--- src/rtl/key_debounce_sync_if.sv ---
// Key-conditioning bus: raw keys and event clears in, debounced level,
// press/release pulses and sticky event flags out.
interface key_debounce_sync_if #(
  parameter int NUM_KEYS = 4
);
  logic [NUM_KEYS-1:0] keys_raw;
  logic [NUM_KEYS-1:0] event_clear;
  logic [NUM_KEYS-1:0] keys_export;
  logic [NUM_KEYS-1:0] press_pulse;
  logic [NUM_KEYS-1:0] release_pulse;
  logic [NUM_KEYS-1:0] key_event;

  modport master (
    output keys_raw, event_clear,
    input  keys_export, press_pulse, release_pulse, key_event
  );

  modport slave (
    input  keys_raw, event_clear,
    output keys_export, press_pulse, release_pulse, key_event
  );
endinterface

--- src/rtl/key_debounce_sync.sv ---
// Active-low push-button conditioner: 2-FF synchroniser, stable-time debounce,
// debounced level, one-cycle press/release pulses and sticky press flags.
module key_debounce_sync #(
  parameter  int NUM_KEYS        = 4,
  parameter  int DEBOUNCE_CYCLES = 500000,
  localparam int CNT_W           = $clog2(DEBOUNCE_CYCLES)
) (
  input  logic              clk_clk,
  input  logic              reset_reset_n,
  key_debounce_sync_if.slave bus
);

  localparam logic [CNT_W-1:0] CNT_MAX = CNT_W'(DEBOUNCE_CYCLES - 1);

  logic [NUM_KEYS-1:0] r_sync1;
  logic [NUM_KEYS-1:0] r_sync2;

  // Sync FFs reset to released (1) so no phantom press follows reset.
  always_ff @(posedge clk_clk or negedge reset_reset_n) begin
    if (!reset_reset_n) begin
      r_sync1 <= '1;
      r_sync2 <= '1;
    end else begin
      r_sync1 <= bus.keys_raw;
      r_sync2 <= r_sync1;
    end
  end

  genvar gi;
  generate
    for (gi = 0; gi < NUM_KEYS; gi++) begin : g_ch
      logic [CNT_W-1:0] r_cnt;
      logic             r_level;
      logic             r_press;
      logic             r_release;
      logic             r_event;
      logic             w_differ;
      logic             w_accept;
      logic             w_press_accept;

      assign w_differ       = r_sync2[gi] ^ r_level;
      assign w_accept       = w_differ && (r_cnt == CNT_MAX);
      assign w_press_accept = w_accept && !r_sync2[gi];

      always_ff @(posedge clk_clk or negedge reset_reset_n) begin
        if (!reset_reset_n) begin
          r_cnt     <= '0;
          r_level   <= 1'b1;
          r_press   <= 1'b0;
          r_release <= 1'b0;
          r_event   <= 1'b0;
        end else begin
          r_press   <= 1'b0;
          r_release <= 1'b0;
          if (!w_differ) begin
            r_cnt <= '0;
          end else if (w_accept) begin
            r_level   <= r_sync2[gi];
            r_cnt     <= '0;
            r_press   <= !r_sync2[gi];
            r_release <= r_sync2[gi];
          end else begin
            r_cnt <= r_cnt + CNT_W'(1);
          end
          // A press accepted on the same edge as a clear keeps the flag set.
          if (w_press_accept) begin
            r_event <= 1'b1;
          end else if (bus.event_clear[gi]) begin
            r_event <= 1'b0;
          end
        end
      end

      assign bus.keys_export[gi]   = r_level;
      assign bus.press_pulse[gi]   = r_press;
      assign bus.release_pulse[gi] = r_release;
      assign bus.key_event[gi]     = r_event;
    end
  endgenerate

endmodule

--- src/flat_wrapper.sv ---
// flat-port wrapper written by rule: the top's interface ports become plain ports
module key_debounce_sync_flat 
#(
  parameter  int NUM_KEYS        = 4,
  parameter  int DEBOUNCE_CYCLES = 500000,
  localparam int CNT_W           = $clog2(DEBOUNCE_CYCLES)
)
  (clk_clk, reset_reset_n, bus_keys_raw, bus_event_clear, bus_keys_export, bus_press_pulse, bus_release_pulse, bus_key_event);
  key_debounce_sync_if #(.NUM_KEYS(NUM_KEYS)) bus_i ();
  input  logic clk_clk;
  input  logic reset_reset_n;
  input wire logic [$bits(bus_i.keys_raw)-1:0] bus_keys_raw;
  input wire logic [$bits(bus_i.event_clear)-1:0] bus_event_clear;
  output wire logic [$bits(bus_i.keys_export)-1:0] bus_keys_export;
  output wire logic [$bits(bus_i.press_pulse)-1:0] bus_press_pulse;
  output wire logic [$bits(bus_i.release_pulse)-1:0] bus_release_pulse;
  output wire logic [$bits(bus_i.key_event)-1:0] bus_key_event;
  assign bus_i.keys_raw = bus_keys_raw;
  assign bus_i.event_clear = bus_event_clear;
  assign bus_keys_export = bus_i.keys_export;
  assign bus_press_pulse = bus_i.press_pulse;
  assign bus_release_pulse = bus_i.release_pulse;
  assign bus_key_event = bus_i.key_event;
  key_debounce_sync #(.NUM_KEYS(NUM_KEYS), .DEBOUNCE_CYCLES(DEBOUNCE_CYCLES)) u_core (.clk_clk(clk_clk), .reset_reset_n(reset_reset_n), .bus(bus_i));
endmodule
--- config.mk ---
export PLATFORM = ihp-sg13g2
export DESIGN_NAME = key_debounce_sync_flat
export DESIGN_NICKNAME = d
export VERILOG_FILES = /design/src/rtl/key_debounce_sync_if.sv /design/src/rtl/key_debounce_sync.sv /design/src/flat_wrapper.sv
export SDC_FILE = /design/constraint.sdc
export NUM_CORES = 1
export LEC_CHECK = 0
export BUFFER_PORTS_ARGS = -buffer_cell sg13g2_buf_2
export CAP_MARGIN = 20
export CORE_MARGIN = 20
export CORE_UTILIZATION = 30
export CTS_BUF_LIST = sg13g2_buf_2 sg13g2_buf_4 sg13g2_buf_8
export DETAILED_ROUTE_END_ITERATION = 6
export PLACE_DENSITY = 0.43
export REMOVE_ABC_BUFFERS = 1
export SLEW_MARGIN = 40
export SYNTH_ARGS = -nofsm -noshare
export SYNTH_HDL_FRONTEND = slang
export SYNTH_SLANG_ARGS = --single-unit
export TNS_END_PERCENT = 50
--- constraint.sdc ---
create_clock -name clk_clk -period 1.55 [get_ports clk_clk]
set_clock_uncertainty 0.05 [all_clocks]
set_input_delay 0.31 -clock clk_clk [delete_from_list [all_inputs] [get_ports clk_clk]]
set_output_delay 0.31 -clock clk_clk [all_outputs]
set_load 0.005 [all_outputs]
==> out/metrics.yaml <==
status: "complete, but fails checks"
violations: "max-fanout violations"
critPathMaxFanout: 8
dp_hpwl_um: 9620
dpl_cell_area_sq_mm: 0.00907
tritoncts: "built"
cts_setup_buffers: 0
post_synth.cell_area_avg_sq_um: 18.3
tap_cells: 0
hold_path_class: "in -> reg"
grt_pass1_vias: 3562
end_kind: "flip-flop"
setup_viol: 0
antenna_found_initial: 0
clock_path_buffers: 2
critPathArrivalTime_ns: 1.46
synth-compound-area-share_pct: 2.18
tightestPinTransition_ns: 0.390
seq_area_frac_synth_pct: 54.5
cts-resized-gates: 0
drv_fanout: 1
first_pass_iters: 4
muxShareOfSynthArea_pct: 2.24
reg2reg_setup_slack_ns: 0.14
critPathLaunchType: "flip-flop"
cts_root_buf: "buf_8"
wl_per_cell_um: 24.1
route.layer.metal2.wl_um: 7250
place_ws_ns: 0.139
max-slew-margin-rel_pct: 84.4
grt_setup_unrepaired: "no"
dp.cells: 509
layout_common_cells: "dfrbpq_1 (100), nor2_1 (64), inv_1 (41)"
slew_violations: 0
ir_worst_vdd_mv: 6.89
highest_layer: "Metal4"
cts-htree-levels: 4
io_buffers: 25
grt_pass1_wl_um: 21300
io_pins: 26
synth_seq_cells: 100
wl_um: 13000
synthTopCellsByArea: "dfrbpq_1 (55%), xnor2_1 (6.3%), nor2_1 (5.2%)"
gp_congestion: 0.462
cp.required_ns: 1.60
path_class: "reg -> reg"
overflow: 0
min_period_over_period_pct: 90.9
via_count: 3319
synth_comb_area_leader: "simple AND/OR/NAND/NOR gates"
track_usage_pct: 4.04
die_w_um: 213
fin_util_pct: 32.4
holdWs_ns: 0.128
clk_latency_ns: 0.24
final_common_cell: "dfrbpq_1"
layout-drive-gt1-share_pct: 11.5
synthSimpleGateAreaFrac_pct: 24.3
rows: 45
p_sw_mw: 0.744
synthCells: 490
syn_to_final_growth_pct: 6.14
holdBufCountCts: 0
tns_ns: 0
pwr-share-seq_pct: 69.1
p_per_area_mw_per_mm2: 538
num_antenna_cells: 0
syn_area_sq_mm: 0.00898
viasPerCell: 6.17
maxCapViolCount: 0
post-route-min-period_ns: 1.41
core-area_sq_mm: 0.0294
drc: 0
clock_power_share_pct: 28.8
yosys.area_share.xor_xnor_pct: 9.69
cts_buffers: 17
finalPower_mw: 5.13
finalNetCount: 538
p_comb_share_pct: 2.1
die_h_um: 213
yosys_warnings: 1
wl_metal4_um: 68
design.die.area_sq_mm: 0.0454
post_layout_nonfiller_instances: 538
p_leak_nw: 1280
swShare_pct: 14.5
initial_core_util_pct: 30.6
route.metal3.wl_um: 5670
finalHoldViolCount: 0
synth_cell_type_count: 30
intPower_mw: 4.38
clk_pin_slew_ns: 0.03
drt-initial-drc-count: 142
synth_top_area_share_pct: 54.5
final_cell_area_sq_mm: 0.00954
grt_max_degree: 17
drtAntennaViolNets: 0
synth.largest_area_cell: "dfrbpq_1"
cts_sinks: 100
fmax_ghz: 0.710
setup_slack_ns: 0.141
[cell usage after synthesis, drive strengths merged]
cell / number
a21o: 5
dfrbpq: 100
and2: 10
nor3: 30
inv: 29
and3: 5
nand2b: 2
o21ai: 5
nand3: 23
and4: 5
xor2: 21
nand4: 23
buf: 46
a221oi: 1
nor2: 64
a21oi: 8
nor2b: 9
nand2: 17
mux2: 11
nor4: 28
or4: 5
xnor2: 39
or3: 4
[state kept, by name, indices dropped and copies added, names as in the netlist]
register	count
u_core.g_ch.r_cnt	76
u_core.g_ch.r_release	4
u_core.g_ch.r_press	4
u_core.r_sync2	4
u_core.g_ch.r_level	4
u_core.r_sync1	4
u_core.g_ch.r_event	4
[path summary, 6_finish.rpt]
check	to	start	cells after the start
max	u_core.g_ch[3].r_cnt[18]	u_core.g_ch[3].r_cnt[0]	5
min	u_core.r_sync1[1]	bus_keys_raw[1]	2
max reg2reg	u_core.g_ch[3].r_cnt[18]	u_core.g_ch[3].r_cnt[0]	5
min reg2reg	u_core.r_sync2[3]	u_core.r_sync1[3]	0
max in group asynchronous	u_core.g_ch[0].r_cnt[17]	reset_reset_n	3
min in group asynchronous	u_core.g_ch[3].r_event	reset_reset_n	1
[area by class of cell]
class / instances / area, sq um
clock buffers: 17 / 401
clock inverters: 12 / 65.3
fillers: 1908 / 19900
inverters: 29 / 158
multi-input cells: 315 / 3450
flip-flops and latches: 100 / 4900
repair buffers: 65 / 559
[cell families (layout without fill, tap and decap cells)]
logic type      count (synthesis)  count (layout)
simple gates                  225             225
compound gates                 19              19
xor+xnor                       60              60
flops                         100             100
mux                            11              11
buf+inv                        75             123
[routing by layer]
| layer | GRT usage, % | up-vias |
|---|---|---|
| Metal3 | 6.61 | 21 |
| Metal1 | - | 1811 |
| Metal5 | 0 | - |
| Metal2 | 9.91 | 1487 |
| Metal4 | 0 | 0 |
[critical path: stages (launching register included)]
cell	delay, ns
dfrbpq_1	0.24
and4_1	0.27
nand2_2	0.10
nor4_2	0.37
buf_1	0.19
nor4_1	0.06
[power by group through the flow]
| stage | Sequential [mW] | Clock [mW] | Combinational, mW |
|---|---|---|---|
| 2_1_floorplan | 3.57 | 0 | 0.0359 |
| 3_3_place_gp | 3.58 | 0 | 0.108 |
| 3_5_place_dp | 3.58 | 0 | 0.109 |
| 4_1_cts | 3.54 | 1.53 | 0.110 |
| 5_1_grt | 3.54 | 1.63 | 0.121 |
| 6_report | 3.54 | 1.48 | 0.105 |
No activity file was read; power rests on OpenSTA's default activity.
